Note: the PDK is modified. The flow below ran on ASAP7 with modified .lib files, in which the cells' delays, pin capacitances and power were randomly rescaled. The results are therefore not those of the original ASAP7. The other PDK files (.lef, .gds, wire RC) are unchanged.

File: config.mk
export PLATFORM = asap7
export DESIGN_NAME = dmem_port_arbiter
export DESIGN_NICKNAME = d
export VERILOG_FILES = /design/src/rtl/dmem_port_arbiter.sv
export SDC_FILE = /design/constraint.sdc
export NUM_CORES = 1
export LEC_CHECK = 0
export BUFFER_PORTS_ARGS = -buffer_cell BUFx2_ASAP7_75t_R
export CORE_UTILIZATION = 35
export CORNER = TC
export DETAILED_ROUTE_END_ITERATION = 8
export PLACE_DENSITY = 0.81
export SETUP_SLACK_MARGIN = 10.0
export SYNTH_ARGS = -nofsm -noshare
export SYNTH_HDL_FRONTEND = slang
export SYNTH_SLANG_ARGS = --single-unit
export TC_NLDM_LIB_FILES = /design/modified/asap7sc7p5t_AO_RVT_TT_nldm_211120.lib /design/modified/asap7sc7p5t_INVBUF_RVT_TT_nldm_220122.lib /design/modified/asap7sc7p5t_OA_RVT_TT_nldm_211120.lib /design/modified/asap7sc7p5t_SIMPLE_RVT_TT_nldm_211120.lib /design/modified/asap7sc7p5t_SEQ_RVT_TT_nldm_220123.lib
File: constraint.sdc
# times in ps, capacitances in fF
create_clock -name clock -period 499 [get_ports clock]
set_input_delay 0 -clock clock [delete_from_list [all_inputs] [get_ports clock]]
set_output_delay 0 -clock clock [all_outputs]
set_load 10 [all_outputs]
File: src/rtl/dmem_port_arbiter.sv
// Data-port (port B) arbiter for the unified memory: round-robin between core and debug,
// lane/byte-enable generation on stores, aligned and extended load data one cycle after grant.
module dmem_port_arbiter #(
  parameter int unsigned WADDR_W = 16
) (
  input  logic        clock,
  input  logic        reset_n,
  input  logic        core_req,
  input  logic        core_we,
  input  logic [1:0]  core_size,
  input  logic        core_uns,
  input  logic [31:0] core_addr,
  input  logic [31:0] core_wdata,
  input  logic        dbg_req,
  input  logic        dbg_we,
  input  logic [1:0]  dbg_size,
  input  logic        dbg_uns,
  input  logic [31:0] dbg_addr,
  input  logic [31:0] dbg_wdata,
  output logic        core_gnt,
  output logic        dbg_gnt,
  output logic        core_rvalid,
  output logic        dbg_rvalid,
  output logic [31:0] core_rdata,
  output logic [31:0] dbg_rdata,
  output logic        core_err,
  output logic        dbg_err,
  output logic [16:0] mem_address,
  output logic [3:0]  mem_byteena,
  output logic [31:0] mem_data,
  output logic        mem_enable,
  output logic        mem_wren,
  input  logic [31:0] mem_q
);
  localparam int unsigned MAW       = 17;
  localparam int unsigned RANGE_LSB = WADDR_W + 2;

  typedef enum logic {OWN_CORE = 1'b0, OWN_DBG = 1'b1} owner_e;

  typedef struct packed {
    logic        we;
    logic [1:0]  size;
    logic        uns;
    logic [31:0] addr;
    logic [31:0] wdata;
  } acc_t;

  typedef struct packed {
    owner_e      owner;
    logic        valid;
    logic        we;
    logic [1:0]  size;
    logic        uns;
    logic [1:0]  off;
    logic        err;
  } rsp_t;

  owner_e      last_q, last_d;
  rsp_t        rsp_q, rsp_d;
  acc_t        sel;
  logic        any_req, pick_dbg;
  logic        is_byte, is_half, misal, oor, acc_err;
  logic [7:0]  b_sel;
  logic [15:0] h_sel;
  logic [31:0] fmt_data;

  // Round-robin: on a tie the requester not granted last wins; no grants while in reset.
  always_comb begin : arbitrate
    any_req  = reset_n && (core_req || dbg_req);
    pick_dbg = dbg_req && (!core_req || (last_q == OWN_CORE));
    core_gnt = any_req && !pick_dbg;
    dbg_gnt  = any_req && pick_dbg;
    sel      = pick_dbg ? {dbg_we, dbg_size, dbg_uns, dbg_addr, dbg_wdata}
                        : {core_we, core_size, core_uns, core_addr, core_wdata};
    last_d   = last_q;
    if (any_req) begin
      last_d = pick_dbg ? OWN_DBG : OWN_CORE;
    end
  end

  always_comb begin : access_check
    is_byte = (sel.size == 2'b00);
    is_half = (sel.size == 2'b01);
    misal   = (is_half && sel.addr[0]) || (!is_byte && !is_half && (sel.addr[1:0] != 2'b00));
    oor     = (sel.addr >> RANGE_LSB) != 32'h0;
    acc_err = misal || oor;
  end

  // Port B is only strobed for a clean access in its grant cycle; otherwise all zeros.
  always_comb begin : mem_port
    mem_address = '0;
    mem_byteena = '0;
    mem_data    = '0;
    mem_enable  = 1'b0;
    mem_wren    = 1'b0;
    if (any_req && !acc_err) begin
      mem_address = MAW'(sel.addr[WADDR_W+1:2]);
      if (!sel.we) begin
        mem_enable  = 1'b1;
        mem_byteena = 4'b1111;
      end else begin
        mem_wren = 1'b1;
        if (is_byte) begin
          mem_byteena = 4'b0001 << sel.addr[1:0];
          mem_data    = {4{sel.wdata[7:0]}};
        end else if (is_half) begin
          mem_byteena = sel.addr[1] ? 4'b1100 : 4'b0011;
          mem_data    = {2{sel.wdata[15:0]}};
        end else begin
          mem_byteena = 4'b1111;
          mem_data    = sel.wdata;
        end
      end
    end
  end

  always_comb begin : rsp_next
    rsp_d = '0;
    if (any_req) begin
      rsp_d.owner = pick_dbg ? OWN_DBG : OWN_CORE;
      rsp_d.valid = 1'b1;
      rsp_d.we    = sel.we;
      rsp_d.size  = sel.size;
      rsp_d.uns   = sel.uns;
      rsp_d.off   = sel.addr[1:0];
      rsp_d.err   = acc_err;
    end
  end

  always_ff @(posedge clock or negedge reset_n) begin
    if (!reset_n) begin
      last_q <= OWN_DBG;
      rsp_q  <= '0;
    end else begin
      last_q <= last_d;
      rsp_q  <= rsp_d;
    end
  end

  // Lane select and extension of the registered memory word; stores and errors return 0.
  always_comb begin : load_format
    b_sel = mem_q[{rsp_q.off, 3'b000} +: 8];
    h_sel = mem_q[{rsp_q.off[1], 4'b0000} +: 16];
    case (rsp_q.size)
      2'b00:   fmt_data = {{24{!rsp_q.uns && b_sel[7]}}, b_sel};
      2'b01:   fmt_data = {{16{!rsp_q.uns && h_sel[15]}}, h_sel};
      default: fmt_data = mem_q;
    endcase
    if (rsp_q.we || rsp_q.err) begin
      fmt_data = '0;
    end
  end

  always_comb begin : rsp_out
    core_rvalid = rsp_q.valid && (rsp_q.owner == OWN_CORE);
    dbg_rvalid  = rsp_q.valid && (rsp_q.owner == OWN_DBG);
    core_rdata  = core_rvalid ? fmt_data : '0;
    dbg_rdata   = dbg_rvalid ? fmt_data : '0;
    core_err    = core_rvalid && rsp_q.err;
    dbg_err     = dbg_rvalid && rsp_q.err;
  end

endmodule

File: asap7_excerpts/config.mk
# From asap7/config.mk (excerpt)
# The design's config.mk overrides what is set with ?=.
export DONT_USE_CELLS          = *x1p*_ASAP7* *xp*_ASAP7*
export DONT_USE_CELLS          += SDF* ICG*
export IO_PLACER_H             ?= M4
export IO_PLACER_V             ?= M5
export PLACE_DENSITY ?= 0.60
export MIN_ROUTING_LAYER       ?= M2
export MIN_CLK_ROUTING_LAYER   ?= M4
export MAX_ROUTING_LAYER       ?= M7
File: asap7_excerpts/tech.lef
# From asap7/lef/asap7_tech_1x_201209.lef (excerpt)
LAYER M1
  TYPE ROUTING ;
  DIRECTION VERTICAL ;
  PITCH 0.036 ;
  WIDTH 0.018 ;
END M1
LAYER M2
  TYPE ROUTING ;
  DIRECTION HORIZONTAL ;
  WIDTH 0.018 ;
  PITCH 0.045 0.036 ;
END M2
LAYER M3
  TYPE ROUTING ;
  DIRECTION VERTICAL ;
  PITCH 0.036 ;
  WIDTH 0.018 ;
END M3
LAYER M4
  TYPE ROUTING ;
  DIRECTION HORIZONTAL ;
  PITCH 0.048 ;
  WIDTH 0.024 ;
END M4
LAYER M5
  TYPE ROUTING ;
  DIRECTION VERTICAL ;
  PITCH 0.048 ;
  WIDTH 0.024 ;
END M5
LAYER M6
  TYPE ROUTING ;
  DIRECTION HORIZONTAL ;
  PITCH 0.064 ;
  WIDTH 0.032 ;
END M6
LAYER M7
  TYPE ROUTING ;
  DIRECTION VERTICAL ;
  PITCH 0.064 ;
  WIDTH 0.032 ;
  TYPE ROUTING ;
  DIRECTION VERTICAL ;
END M7
# From asap7/lef/asap7sc7p5t_28_R_1x_220121a.lef (excerpt)
SITE asap7sc7p5t
  CLASS CORE ;
  SIZE 0.054 BY 0.270 ;
END asap7sc7p5t
File: asap7_excerpts/setRC.tcl
# From asap7/setRC.tcl (excerpt)
# Resistance in kohm and capacitance in fF, per um of wire. Final timing uses extracted values instead.
set_layer_rc -layer M2 -resistance 4.62311E-02 -capacitance 1.84542E-01
set_layer_rc -layer M3 -resistance 3.63251E-02 -capacitance 1.53955E-01
set_layer_rc -layer M4 -resistance 2.03083E-02 -capacitance 1.89434E-01
set_layer_rc -layer M5 -resistance 1.93005E-02 -capacitance 1.71593E-01
set_layer_rc -layer M6 -resistance 1.18619E-02 -capacitance 1.76146E-01
set_layer_rc -layer M7 -resistance 1.25311E-02 -capacitance 1.47030E-01
set_wire_rc -signal -resistance 3.23151E-02 -capacitance 1.73323E-01
set_wire_rc -clock -resistance 5.13971E-02 -capacitance 1.44549E-01
File: asap7_excerpts/modified/cells.lib
/* Modified .lib (not the original ASAP7 values) */
/* Excerpt of the modified library that the flow read. It holds, for a selection of cell families,
   the type with the most instances after synthesis of the first run. It also covers part of the
   worst setup path after layout of the first run. Delay tables are given for some arcs of that
   path, cut to the rows and columns near its slews and loads. The other tables are samples, cut to
   their first index points. All files have the units and conditions of the first. Everything else
   is left out. */
/* /design/modified/asap7sc7p5t_AO_RVT_TT_nldm_211120.lib (modified) */
library (asap7sc7p5t_AO_RVT_TT_nldm_211120) {
  delay_model : table_lookup;
  capacitive_load_unit (1,ff);
  leakage_power_unit : "1pW";
  time_unit : "1ps";
  voltage_unit : "1V";
  nom_voltage : 0.7;
  lu_table_template (delay_template_7x7_x1) {
    variable_1 : input_net_transition;
    variable_2 : total_output_net_capacitance;
  }
  power_lut_template (power_template_7x7_x1) {
    variable_1 : input_transition_time;
    variable_2 : total_output_net_capacitance;
  }
  cell (AO21x1_ASAP7_75t_R) {
    area : 0.08748;
    leakage_power () {
      value : 339.732;
    }
    pin (Y) {
      direction : output;
      function : "(A1 * A2) + (B)";
      max_capacitance : 46.08;
      timing () {
        related_pin : "A1";
        timing_sense : positive_unate;
        timing_type : combinational;
        cell_rise (delay_template_7x7_x1) {
          index_1 ("5, 10, 20");
          index_2 ("0.72, 1.44, 2.88");
          values ( \
            "26.0842, 31.2038, 40.5068", \
            "27.8174, 32.9346, 42.229", \
            "31.0011, 36.1237, 45.437" \
          );
        }
      }
      internal_power () {
        related_pin : "B";
        when : "(!A1 * !A2)";
        rise_power (power_template_7x7_x1) {
          index_1 ("5, 10");
          index_2 ("0.72, 1.44");
          values ( \
            "0.0727718, 0.0756907", \
            "0.0697766, 0.0725306" \
          );
        }
      }
    }
    pin (A1) {
      direction : input;
      capacitance : 0.561585;
    }
    pin (A2) {
      direction : input;
      capacitance : 0.57572;
    }
    pin (B) {
      direction : input;
      capacitance : 0.576444;
    }
  }
}
/* /design/modified/asap7sc7p5t_INVBUF_RVT_TT_nldm_220122.lib (modified) */
library (asap7sc7p5t_INVBUF_RVT_TT_nldm_211120) {
  lu_table_template (delay_template_7x7_x1) {
    variable_1 : input_net_transition;
    variable_2 : total_output_net_capacitance;
  }
  cell (BUFx2_ASAP7_75t_R) {
    area : 0.0729;
    leakage_power () {
      value : 324.694;
    }
    pin (Y) {
      direction : output;
      function : "A";
      max_capacitance : 92.16;
      timing () {
        related_pin : "A";
        timing_sense : positive_unate;
        timing_type : combinational;
        cell_rise (delay_template_7x7_x1) {
          index_1 ("5, 10, 20");
          index_2 ("2.88, 5.76, 11.52");
          values ( \
            "29.9223, 38.7506, 55.6521", \
            "32.446, 41.4361, 58.2371", \
            "37.2519, 46.0412, 62.8383" \
          );
        }
      }
    }
    pin (A) {
      direction : input;
      capacitance : 0.528936;
    }
  }
  cell (INVx1_ASAP7_75t_R) {
    area : 0.04374;
    leakage_power () {
      value : 89.0163;
    }
    pin (Y) {
      direction : output;
      function : "!A";
      max_capacitance : 46.08;
      timing () {
        related_pin : "A";
        timing_sense : negative_unate;
        timing_type : combinational;
        cell_rise (delay_template_7x7_x1) {
          index_1 ("5, 10, 20");
          index_2 ("0.72, 1.44, 2.88");
          values ( \
            "7.32158, 10.4317, 16.51", \
            "9.22132, 12.3129, 18.3517", \
            "12.2888, 16.1847, 22.4345" \
          );
        }
      }
    }
    pin (A) {
      direction : input;
      capacitance : 0.874098;
    }
  }
}
/* /design/modified/asap7sc7p5t_OA_RVT_TT_nldm_211120.lib (modified) */
library (asap7sc7p5t_OA_RVT_TT_nldm_211120) {
  lu_table_template (delay_template_7x7_x1) {
    variable_1 : input_net_transition;
    variable_2 : total_output_net_capacitance;
  }
  cell (OA211x2_ASAP7_75t_R) {
    area : 0.11664;
    leakage_power () {
      value : 272.527;
    }
    pin (Y) {
      direction : output;
      function : "(A1 * B * C) + (A2 * B * C)";
      max_capacitance : 92.16;
    }
    pin (A1) {
      direction : input;
      capacitance : 0.522258;
    }
    pin (A2) {
      direction : input;
      capacitance : 0.553092;
    }
    pin (B) {
      direction : input;
      capacitance : 0.421379;
    }
    pin (C) {
      direction : input;
      capacitance : 0.432766;
    }
  }
  cell (OA21x2_ASAP7_75t_R) {
    area : 0.10206;
    pin (Y) {
      direction : output;
      function : "(A1 * B) + (A2 * B)";
      max_capacitance : 92.16;
      timing () {
        related_pin : "A2";
        timing_sense : positive_unate;
        timing_type : combinational;
        cell_fall (delay_template_7x7_x1) {
          index_1 ("40, 80");
          index_2 ("5.76, 11.52, 23.04");
          values ( \
            "40.9182, 50.3523, 68.2841", \
            "49.4385, 59.1689, 77.1298" \
          );
        }
      }
    }
    pin (A1) {
      direction : input;
      capacitance : 0.593512;
    }
    pin (A2) {
      direction : input;
      capacitance : 0.625833;
    }
    pin (B) {
      direction : input;
      capacitance : 0.61274;
    }
  }
}
/* /design/modified/asap7sc7p5t_SIMPLE_RVT_TT_nldm_211120.lib (modified) */
library (asap7sc7p5t_SIMPLE_RVT_TT_nldm_211120) {
  lu_table_template (delay_template_7x7_x1) {
    variable_1 : input_net_transition;
    variable_2 : total_output_net_capacitance;
  }
  power_lut_template (power_template_7x7_x1) {
    variable_1 : input_transition_time;
    variable_2 : total_output_net_capacitance;
  }
  cell (AND2x2_ASAP7_75t_R) {
    area : 0.08748;
    leakage_power () {
      value : 293.581;
    }
    pin (Y) {
      direction : output;
      function : "(A * B)";
      max_capacitance : 92.16;
      internal_power () {
        related_pin : "B";
        rise_power (power_template_7x7_x1) {
          index_1 ("5, 10");
          index_2 ("1.44, 2.88");
          values ( \
            "0.141829, 0.148249", \
            "0.139089, 0.14544" \
          );
        }
      }
    }
    pin (A) {
      direction : input;
      capacitance : 0.710489;
    }
    pin (B) {
      direction : input;
      capacitance : 0.773693;
    }
  }
  cell (AND3x1_ASAP7_75t_R) {
    area : 0.08748;
    pin (Y) {
      direction : output;
      function : "(A * B * C)";
      max_capacitance : 46.08;
      timing () {
        related_pin : "A";
        timing_sense : positive_unate;
        timing_type : combinational;
        cell_rise (delay_template_7x7_x1) {
          index_1 ("20, 40, 80");
          index_2 ("0.72, 1.44, 2.88");
          values ( \
            "26.0651, 29.7847, 36.242", \
            "30.938, 34.7693, 41.3084", \
            "37.527, 41.366, 47.9587" \
          );
        }
      }
    }
    pin (A) {
      direction : input;
      capacitance : 0.86694;
    }
    pin (B) {
      direction : input;
      capacitance : 0.812932;
    }
    pin (C) {
      direction : input;
      capacitance : 0.811866;
    }
  }
  cell (NAND2x1_ASAP7_75t_R) {
    area : 0.08748;
    leakage_power () {
      value : 249.985;
    }
    pin (Y) {
      direction : output;
      function : "(!A) + (!B)";
      max_capacitance : 46.08;
    }
    pin (A) {
      direction : input;
      capacitance : 1.37635;
    }
    pin (B) {
      direction : input;
      capacitance : 1.37656;
    }
  }
  cell (NAND2x2_ASAP7_75t_R) {
    area : 0.1458;
    pin (Y) {
      direction : output;
      function : "(!A) + (!B)";
      max_capacitance : 92.16;
      timing () {
        related_pin : "B";
        timing_sense : negative_unate;
        timing_type : combinational;
        cell_rise (delay_template_7x7_x1) {
          index_1 ("10, 20, 40, 80");
          index_2 ("2.88, 5.76, 11.52, 23.04");
          values ( \
            "19.6182, 28.2569, 45.3048, 78.9524", \
            "24.8714, 33.5181, 50.4917, 84.3476", \
            "33.2902, 44.2207, 61.7573, 95.3067", \
            "45.4198, 60.137, 82.3241, 117.418" \
          );
        }
      }
    }
    pin (A) {
      direction : input;
      capacitance : 2.67165;
    }
    pin (B) {
      direction : input;
      capacitance : 2.83493;
    }
  }
  cell (NOR2x1_ASAP7_75t_R) {
    area : 0.08748;
    leakage_power () {
      value : 129.659;
    }
    pin (Y) {
      direction : output;
      function : "(!A * !B)";
      max_capacitance : 46.08;
      timing () {
        related_pin : "A";
        timing_sense : negative_unate;
        timing_type : combinational;
        cell_rise (delay_template_7x7_x1) {
          index_1 ("5, 10");
          index_2 ("0.72, 1.44, 2.88");
          values ( \
            "9.49606, 12.3667, 18.0219", \
            "11.0345, 13.9278, 19.6124" \
          );
        }
      }
    }
    pin (A) {
      direction : input;
      capacitance : 1.19162;
    }
    pin (B) {
      direction : input;
      capacitance : 1.21044;
    }
  }
  cell (OR3x1_ASAP7_75t_R) {
    area : 0.08748;
    leakage_power () {
      value : 134.35;
    }
    pin (Y) {
      direction : output;
      function : "(A) + (B) + (C)";
      max_capacitance : 46.08;
    }
    pin (A) {
      direction : input;
      capacitance : 0.603339;
    }
    pin (B) {
      direction : input;
      capacitance : 0.564123;
    }
    pin (C) {
      direction : input;
      capacitance : 0.564415;
    }
  }
  cell (OR5x1_ASAP7_75t_R) {
    area : 0.11664;
    pin (Y) {
      direction : output;
      function : "(A) + (B) + (C) + (D) + (E)";
      max_capacitance : 46.08;
      timing () {
        related_pin : "A";
        timing_sense : positive_unate;
        timing_type : combinational;
        cell_fall (delay_template_7x7_x1) {
          index_1 ("10, 20, 40");
          index_2 ("2.88, 5.76");
          values ( \
            "51.8717, 64.3369", \
            "54.0427, 66.5061", \
            "59.5072, 72.1496" \
          );
        }
      }
    }
    pin (A) {
      direction : input;
      capacitance : 0.526994;
    }
    pin (B) {
      direction : input;
      capacitance : 0.47906;
    }
    pin (C) {
      direction : input;
      capacitance : 0.477366;
    }
    pin (D) {
      direction : input;
      capacitance : 0.478009;
    }
    pin (E) {
      direction : input;
      capacitance : 0.516063;
    }
  }
  cell (TIEHIx1_ASAP7_75t_R) {
    area : 0.04374;
    leakage_power () {
      value : 1.2451;
    }
    pin (H) {
      direction : output;
      function : "1";
    }
  }
}
/* /design/modified/asap7sc7p5t_SEQ_RVT_TT_nldm_220123.lib (modified) */
library (asap7sc7p5t_SEQ_RVT_TT_nldm_220123) {
  lu_table_template (delay_template_7x7) {
    variable_1 : input_net_transition;
    variable_2 : total_output_net_capacitance;
  }
  power_lut_template (passive_power_template_7x1) {
    variable_1 : input_transition_time;
  }
  cell (DFFASRHQNx1_ASAP7_75t_R) {
    area : 0.37908;
    leakage_power () {
      value : 551.14;
    }
    pin (QN) {
      direction : output;
      function : "IQN";
      max_capacitance : 46.08;
      timing () {
        related_pin : "CLK";
        timing_sense : non_unate;
        timing_type : rising_edge;
        cell_fall (delay_template_7x7) {
          index_1 ("20, 40, 80");
          index_2 ("1.44, 2.88, 5.76");
          values ( \
            "82.182, 93.9981, 111.459", \
            "89.5465, 101.366, 118.832", \
            "100.23, 112.053, 129.524" \
          );
        }
      }
    }
    pin (CLK) {
      direction : input;
      capacitance : 0.671204;
      internal_power () {
        when : "(!D * !RESETN * !SETN * !QN)";
        rise_power (passive_power_template_7x1) {
          index_1 ("5, 10");
          values ( \
            "0.141517, 0.139977" \
          );
        }
      }
    }
    pin (D) {
      direction : input;
      capacitance : 0.814435;
    }
    pin (RESETN) {
      direction : input;
      capacitance : 1.0727;
    }
    pin (SETN) {
      direction : input;
      capacitance : 1.5652;
    }
    ff (IQN,IQNN) {
      clear : "!SETN";
      clocked_on : "CLK";
      next_state : "!D";
      preset : "!RESETN";
    }
  }
}
The following results are with the modified .lib, not the original.
Word level (Yosys, flattened, before mapping)

Index checks and enable logic that the tools add are counted.

Output and inout bits: 125
Flip-flop bits (word level): 10
Bits of input ports: 172
Word-level logic and storage cells: 65

Eq/ne operators: 2
Reduce and logical (&&, ||, !) cells: 29
Mux-type cells: 21
Shift operators: 3
Bitwise logic cells: 2

Operators with widths:

| operator                                                           | number |
|---|---|
| 32-bit two-way mux                                                 | 7 |
| 68-bit two-way mux                                                 | 1 |
| 32-bit one-hot mux with 2 select lines                             | 1 |
| 32-bit nonzero test                                                | 1 |
| 32-bit by 6-bit indexed part select with 16-bit output             | 1 |
| 32-bit by 6-bit indexed part select with 8-bit output              | 1 |
| 4-bit two-way mux                                                  | 5 |
| 16-bit two-way mux                                                 | 1 |
| 1-bit logical AND                                                  | 14 |
| 9-bit two-way mux                                                  | 1 |
| 1-bit logical NOT                                                  | 6 |
| 1-bit logical OR                                                   | 5 |
| 1-bit two-way mux                                                  | 5 |
| 2-bit by 1-bit == test with 1-bit output (second input constant)   | 2 |
| 2-bit logical NOT                                                  | 2 |
| 1-bit by 2-bit << shifter with 4-bit output (first input constant) | 1 |
| 1-bit NOT                                                          | 2 |
| 2-bit nonzero test                                                 | 1 |

Longest topological paths before layout

Gate-level depths: netlist of the first run.

Depth in word-level cells: 13
Gate-level depth with buffers: 9

Worst setup path after synthesis of the first run

No wires, ideal clock.

Kind: register -> output
Start: register last_q
End: output port mem_address[10]
Stages on the path, launching flop included: 8
Required time: 499.0 ps
Buffers on the path: 3
Arrival time: 422.8 ps
Path slack: 76.2 ps
Cells stage by stage: DFFASRHQNx1 -> OAI21x1 -> AO21x1 -> BUFx2 -> OA211x2 -> BUFx2 -> BUFx2 -> AND3x1

Cells in the longest elaborated chain, start to end: 13

Ends and longest elaborated chain:

| element                                                                       | RTL line | source |
|---|---|---|
| start, declared                                                               | 58       | `owner_e last_q, last_d;` |
| start signal, assigned                                                        | 135      | `last_q <= last_d;` |
| 1-bit NOT (*)                                                                 | 70       | `pick_dbg = dbg_req && (!core_req \|\| (last_q == OWN_CORE));` |
| 1-bit logical OR (*)                                                          | 70       |  |
| 1-bit logical AND (*)                                                         | 70       |  |
| 68-bit two-way mux (*)                                                        | 73       | `sel = pick_dbg ? {dbg_we, dbg_size, dbg_uns, dbg_addr, dbg_wdata}` |
| 2-bit by 1-bit == test with 1-bit output or 2-bit logical NOT (tied branches) | 83, 82   |  |
| 1-bit logical NOT                                                             | 84       | `misal = (is_half && sel.addr[0]) \|\| (!is_byte && !is_half && (sel.addr[1:0] != 2'b00));` |
| 1-bit logical AND (2 in series)                                               | 84       |  |
| 1-bit logical OR                                                              | 84       |  |
| 1-bit logical OR                                                              | 86       | `acc_err = misal \|\| oor;` |
| 1-bit logical NOT                                                             | 96       | `if (any_req && !acc_err) begin` |
| 1-bit logical AND                                                             | 96       |  |
| 16-bit two-way mux (*)                                                        | 96       |  |
| end, declared                                                                 | 28       | `output logic [16:0] mem_address,` |

Mark *: on every way between the ends. The rest lies on a longest branch, timed or not.

Final worst setup path of the first run

Start: register last_q
End: output port mem_address[3]

Same word-level chain as after synthesis.

Cells and area after synthesis of the first run, for the excerpt's cell types

Cells by type:

| cell type                     | number | area (sq um) |
|---|---|---|
| AND2x2                        | 176    | 15.396 |
| AO21x1                        | 80     | 6.998 |
| BUFx2                         | 39     | 2.843 |
| AND3x1                        | 38     | 3.324 |
| OA211x2                       | 29     | 3.383 |
| OR3x1                         | 25     | 2.187 |
| OA21x2                        | 17     | 1.735 |
| INVx1                         | 14     | 0.612 |
| DFFASRHQNx1                   | 10     | 3.791 |
| OR5x1                         | 4      | 0.467 |
| NAND2x1                       | 3      | 0.262 |
| NOR2x1                        | 3      | 0.262 |
| NAND2x2                       | 1      | 0.146 |
| TIEHIx1                       | 1      | 0.044 |
| types not in the excerpt (13) | 45     | 5.570 |
| all cells                     | 485    | 47.020 |

Cell delays on the worst setup path of the routed design of the first run

With extracted wires. A load is pins plus wire; the timer also models wire resistance, so a delay can differ from the table's value at that load.

Kind: register -> output
Launch clock arrival: 71.5 ps

Arc by arc:

| cell type   | timing arc | edges        | input wire delay (ps) | input transition (ps) | fanout | load (fF) | cell delay (ps) |
|---|---|---|---|---|---|---|---|
| DFFASRHQNx1 | CLK to QN  | rise to fall | 0.0                   | 22.6                  | 6      | 5.36      | 109.3 |
| OA21x2      | A2 to Y    | fall to fall | 1.2                   | 73.3                  | 5      | 6.19      | 48.3 |
| OR5x1       | A to Y     | fall to fall | 0.8                   | 27.9                  | 1      | 3.06      | 56.8 |
| NAND2x2     | B to Y     | fall to rise | 0.4                   | 35.3                  | 8      | 10.65     | 55.8 |
| BUFx6f      | A to Y     | rise to rise | 1.1                   | 84.2                  | 9      | 8.94      | 53.4 |
| AND3x1      | A to Y     | rise to rise | 1.5                   | 29.8                  | 1      | 0.67      | 28.1 |
| BUFx2       | A to Y     | rise to rise | 0.1                   | 12.8                  | 1      | 10.64     | 56.0 |

Arrival time: 486.0 ps
Required time: 499.0 ps
Path slack: 13.0 ps

The following results are with the modified .lib, not the original.
==> out/results.ini, run 1 <==
[power_and_ir_drop]
p_leak_nw=189
power_frac_seq_pct=6.8
ir_drop_v=0.000713
pwr-share-clk_pct=9.3
p_sw_share_pct=55.3
internal_power_uw=87.3
cellPowerDensity_nw_per_um2=2580
netSwitchingPower_uw=108
combPwrFrac_pct=83.9

[synth]
yosysSeqAreaShare_pct=8.06
synth.most_common_cell=AND2x2
synth-seq-cells=10
synth_comb_area_leader=simple AND/OR/NAND/NOR gates
synth_top_area_share_pct=32.7
synth_common_cells=AND2x2, AO21x1, BUFx2
yosys.area_share.simple_pct=49.5
yosys_most_used_dff=DFFASRHQNx1
async_reset_ff_share_pct=100
ys.warnings.count=1
yosysTopAreaCell=AND2x2
synthCells=485
netlist_area_um2=47.0
synth.top_cells.by_area=AND2x2, AO21x1, DFFASRHQNx1
synth_fa_ha_area_share_pct=0
ys_types=27
synth_compound_area_share_pct=34.0
avgSynthCellArea_um2=0.0969
synth-xor-area-share_pct=0

[cts]
clock_latency_ps=71
numCtsBuffers=3
htreeDepth=1
clk_pin_slew_ps=23
cts_buffer_depth=2
cts_tree=built
cts_sinks=10
cts.root.buffer_cell=BUFx4

[global_routing]
grt_pass1_vias=5465
gr-total-overflow=0
grt_pass1_wl_um=2610
grt_max_degree=42
track_usage_pct=11.0

[sta]
slew_headroom_pct=32.9
fin_tns_setup_ps=0
rsz0062_at_grt=yes
setup_viol=0
fmax_mhz=2060
tightest_slew_ps=215
period_needed_ps=486
slew_viol_final=0
worst_slack_ps=13.0
finalClockSkew_ps=2.17
hold_viol=0
fin_crit_sh_pct=97.4

[setup_path]
r2r_start=last_q
path_max_fanout=9
endpoint_kind=output port
startpoint_type=register
reg2regPathDepth=6
crit_type=register to output port
worst-endpoint-required_ps=499
worstPathArrival_ps=486
regToRegSetupSlack_ps=112
reg2reg_to=rsp_q[0]

[routing]
drtIter0Drc=132
drt_pass1_iterations=4
antenna_left=0
avgRoutedWirePerCell_um=2.10
drc_errors=0
via_per_inst=6.78
drt-total-wl_um=1850
route.vias.total=5962

[hold_path]
whs_path_depth=3
hp-start=core_addr[0]
hold_path_end=rsp_q[1]
worst_hold_path_type=input port to register

[final_layout]
drive_gt1_share_pct=73.8
nets=969
area_growth_pct=61.5
diodes=0

[floorplan]
fp.dieArea_um2=185
fp.dieH_um=13.6
start_util_pct=35.9
coreArea_um2=131
boundaryPins=297
rows=42
die_width_um=13.6

[placed_design]
io_buffers=295
pre_cts_slack_ps=43.7
dp_hpwl_um=1430
routabilityCongestion=0.602

[status]
status=finished, final reports clean

[flow_run]
maxCapViolCount=0

[layer usage]
layer / up-vias / share of wire, % / track usage [%] / wire, µm
M1: 2340 / - / - / -
M2: 2902 / 30 / 21.8 / 563
M3: 591 / 44 / 21.0 / 816
M4: 129 / 20 / 7.43 / 372
M5: 0 / 5.2 / 3.61 / 96
M6: 0 / 0 / 0 / 0
M7: - / 0 / 0 / 0
[power groups by stage]
stage               Combinational [mW]  Sequential [mW]  Clock (mW)
detailed placement               0.151           0.0135           0
global placement                 0.150           0.0135           0
floorplan                        0.115           0.0118           0
finish                           0.164           0.0133      0.0182
CTS                              0.157           0.0132      0.0185
global route                     0.170           0.0135      0.0195
[flip-flops by register name (all words and copies together) (netlist names)]
name	flops
last_q	1
rsp_q	9
[timing repair]
action | in CTS | in global routing
hold buffers | 9 | 0
cloned | 2 | 8
setup buffers | 5 | 11
pin swaps | 2 | 10
setup endpoints to repair | 114 | 70
endpoints found under the hold margin | 12 | 0
resized for setup | 48 | 88
[cells by family after synthesis]
group	after synthesis
other cells	2
compound gates	153
simple gates	263
buf+inv	57
flops	10
[cells in the final DEF, fill, tap and decap left out, drive strengths merged, types with 2 or more instances in the layout]
master,count
AND2,176
AND3,38
AND4,5
AO21,81
AO221,8
AO222,8
AO32,3
AOI21,7
BUF,336
DFFASRHQN,10
INV,14
NAND2,4
NOR2,3
OA21,17
OA211,30
OAI21,2
OR2,8
OR3,25
OR4,4
OR5,4
TIEHI,10
[area by class of cell]
| class | instances | area, µm² |
|---|---|---|
| multi-input cells | 424 | 40.3 |
| flip-flops and latches | 10 | 3.79 |
| tie cells | 11 | 0.481 |
| repair buffers | 333 | 28.0 |
| inverters | 14 | 0.627 |
| well taps | 84 | 2.45 |
| fillers | 699 | 55.1 |
| clock buffers | 3 | 0.306 |
[worst max-delay path: stages, from the launching register on]
cell         delay (ps)
DFFASRHQNx1         109
OA21x2               48
OR5x1                57
NAND2x2              56
BUFx6f               53
AND3x1               28
BUFx2                56
[stage by stage]
| stage | power, mW | util [%] | hold slack, ps | instances | instance area [µm²] |
|---|---|---|---|---|---|
| 2_1_floorplan | 0.127 | - | -34.7 | 494 | 47.4 |
| 3_3_place_gp | 0.164 | 52.8 | 15.4 | 842 | 69.3 |
| 3_5_place_dp | 0.165 | 52.8 | 15.6 | 842 | 69.3 |
| 4_1_cts | 0.188 | 54.9 | 1.04 | 861 | 71.9 |
| 5_1_grt | 0.203 | 58.0 | 1.62 | 879 | 75.9 |
| 6_report | 0.196 | 58.0 | 2.12 | 879 | 75.9 |
[how the worst max path moves through the flow]
stage	startpoint	to	slack [ps]	cells past startpoint
CTS	rsp_q[2]	dbg_rdata[7]	5	7
global placement	rsp_q[2]	dbg_rdata[7]	51	7
finish	last_q	mem_address[3]	13	6
global route	last_q	mem_address[14]	0.5	6
floorplan	last_q	mem_address[10]	76	7
detailed placement	rsp_q[2]	dbg_rdata[7]	44	7
Power figures use the tool's default switching activity.
==> inputs of run 2 (changes only) <==
--- a/config.mk
+++ b/config.mk
@@ -10,6 +10,7 @@
 export CORNER = TC
 export DETAILED_ROUTE_END_ITERATION = 8
 export PLACE_DENSITY = 0.81
+export RECOVER_POWER = 25
 export SETUP_SLACK_MARGIN = 10.0
 export SYNTH_ARGS = -nofsm -noshare
 export SYNTH_HDL_FRONTEND = slang
The following results are with the modified .lib, not the original.
==> run 2 against run 1 <==
  * Power is 0.17% lower
  * Via count down 0.22%
  * Die area unchanged
  * Maximum frequency up 0.38%
  * Register-to-register slack lost 4 ps
  * Non-clock buffer count did not move
  * Sequential power about the same
  * Final cell count did not move
  * Critical path depth unchanged
  * First-iteration DRC count unchanged
  * Clock skew unchanged
  * Cell area about the same
  * Critical path type unchanged
  * Largest power group unchanged
==> out/results.ini, run 2 (synthesis results as in run 1) <==
[routing]
drt_pass1_iterations=4  ; unchanged
antenna_left=0  ; unchanged
m3_length_um=817  ; +0.12%
route.vias.total=5949  ; -0.22%
drtIter0Drc=132  ; unchanged
via_per_inst=6.77  ; -0.22%
drt-total-wl_um=1850  ; about the same
wl_m4_um=369  ; -0.81%
drt-m2-wl_um=565  ; +0.36%
drc_errors=0  ; unchanged
avgRoutedWirePerCell_um=2.10  ; about the same

[final_layout]
fin_cells=879  ; unchanged
area_growth_pct=61.4  ; about the same
reg.largest.list=rsp_q: 9 flops, last_q: 1 flops
drive_gt1_share_pct=73.8  ; unchanged
largest_register_ffs=9  ; unchanged
final_common_cell=BUFx2
regMostFlops=rsp_q
diodes=0  ; unchanged
nets=969  ; unchanged
layout_common_cells=BUFx2, AND2x2, AO21x1

[global_routing]
gr-total-overflow=0  ; unchanged
grt_max_degree=42  ; unchanged
grt_pass1_wl_um=2610  ; unchanged
grt_pass1_vias=5465  ; unchanged
track_usage_pct=11.0  ; unchanged

[cts]
htreeDepth=1  ; unchanged
cts_tree=built
cts.root.buffer_cell=BUFx4
cts_buffer_depth=2  ; unchanged
numCtsBuffers=3  ; unchanged
cts_sinks=10  ; unchanged
clock_latency_ps=71  ; about the same
clk_pin_slew_ps=23  ; about the same

[power_and_ir_drop]
pwr-share-clk_pct=9.3  ; about the same
fin_total_pwr_uw=195  ; -0.17%
netSwitchingPower_uw=108  ; about the same
p_sw_share_pct=55.4  ; +0.093 points
internal_power_uw=87.0  ; -0.37%
p_leak_nw=189  ; -0.18%
ir_drop_v=0.000712  ; -0.13%
cellPowerDensity_nw_per_um2=2570  ; about the same
combPwrFrac_pct=83.9  ; about the same
power_frac_seq_pct=6.8  ; about the same

[setup_path]
critPathSlowestCell=DFFASRHQNx1
slowest_delay_ps=108  ; about the same
reg2regPathDepth=6  ; unchanged
path_depth=6  ; unchanged
worst-endpoint-required_ps=499  ; about the same
crit_chain=OA21x2 -> OR5x1 -> NAND2x2 -> BUFx6f -> AND3x1 -> BUFx2
worstPathArrival_ps=484  ; -2 ps
worst-path-buf-inv=2  ; unchanged
endpoint_kind=output port
crit_type=register to output port
startpoint_type=register
path_max_fanout=9  ; unchanged
crit_family=simple AND/OR/NAND/NOR gates

[placed_design]
routabilityCongestion=0.602  ; unchanged
dp_cells=842  ; unchanged
io_buffers=295  ; unchanged
dp_hpwl_um=1430  ; unchanged

[sta]
fin_crit_sh_pct=97.0  ; -0.37 points
setup_viol=0  ; unchanged
rsz0062_at_grt=yes
fmax_mhz=2070  ; +0.38%
slew_viol_final=0  ; unchanged
finalClockSkew_ps=2.17  ; unchanged
tightest_slew_ps=215  ; +0.00166 ps
period_needed_ps=484  ; -1.84 ps
slew_headroom_pct=32.9  ; about the same
hold_ws_ps=2.19  ; +0.0710 ps
hold_viol=0  ; unchanged
fin_tns_setup_ps=0  ; unchanged

[hold_path]
whs_path_depth=3  ; unchanged
worst_hold_path_type=input port to register

[floorplan]
boundaryPins=297  ; unchanged
fp.dieH_um=13.6  ; unchanged
die_width_um=13.6  ; unchanged
start_util_pct=35.9  ; unchanged
rows=42  ; unchanged
fp.dieArea_um2=185  ; unchanged
coreArea_um2=131  ; unchanged

[status]
status=finished, final reports clean

[flow_run]
maxCapViolCount=0  ; unchanged

## run 2: cell type report
cell class	instances	area (µm²)
Multi-Input combinational cell	424	40.3
Sequential cell	10	3.79
Clock buffer	3	0.306
Tie cell	11	0.481
Tap cell	84	2.45
Fill cell	701	55.2
Timing Repair Buffer	333	27.9
Inverter	14	0.627
## run 2: stage by stage
| step | util (%) | setup slack, ps | area [µm²] |
|---|---|---|---|
| after floorplan | - | 76.2 | 47.4 |
| after global routing | 57.9 | 1.94 | 75.9 |
| final | 57.9 | 14.8 | 75.9 |
| after global placement | 52.8 | 51.1 | 69.3 |
| after CTS | 54.9 | 5.11 | 71.9 |
| after detailed placement | 52.8 | 43.7 | 69.3 |
## run 2: worst paths after layout
| path | startpoint | slack, ps | endpoint |
|---|---|---|---|
| max | last_q | 15 | mem_address[3] |
| min | core_addr[0] | 2 | rsp_q[1] |
| max reg2reg | last_q | 108 | rsp_q[3] |
| min reg2reg | last_q | 161 | last_q |
| max in group asynchronous | reset_n | 421 | last_q |
| min in group asynchronous | reset_n | 15 | rsp_q[8] |
## run 2: worst min-delay path, cell delays in order
cell and delay [ps]:
BUFx2 26, AO21x1 43, AND2x2 26
## run 2: power groups by stage
stage                     Clock (mW)  Combinational, mW  Sequential [mW]
final                         0.0182              0.164           0.0133
after global routing          0.0195              0.170           0.0135
after CTS                     0.0185              0.157           0.0132
after detailed placement           0              0.151           0.0135
after global placement             0              0.150           0.0135
after floorplan                    0              0.115           0.0118
## run 2: repair_timing
action / CTS / global route
gates cloned: 2 / 8
hold endpoints to repair: 12 / 0
endpoints found under the setup margin: 114 / 70
hold buffers: 9 / 0
resized for setup: 48 / 88
pin swaps: 2 / 10
setup buffers: 5 / 11
## run 2: layer usage
layer / global-route usage, % / up-vias / share of wire, %
M1: - / 2340 / -
M2: 21.8 / 2900 / 31
M3: 21.0 / 582 / 44
M4: 7.43 / 127 / 20
M5: 3.61 / 0 / 5.2
M6: 0 / 0 / 0
M7: 0 / - / 0
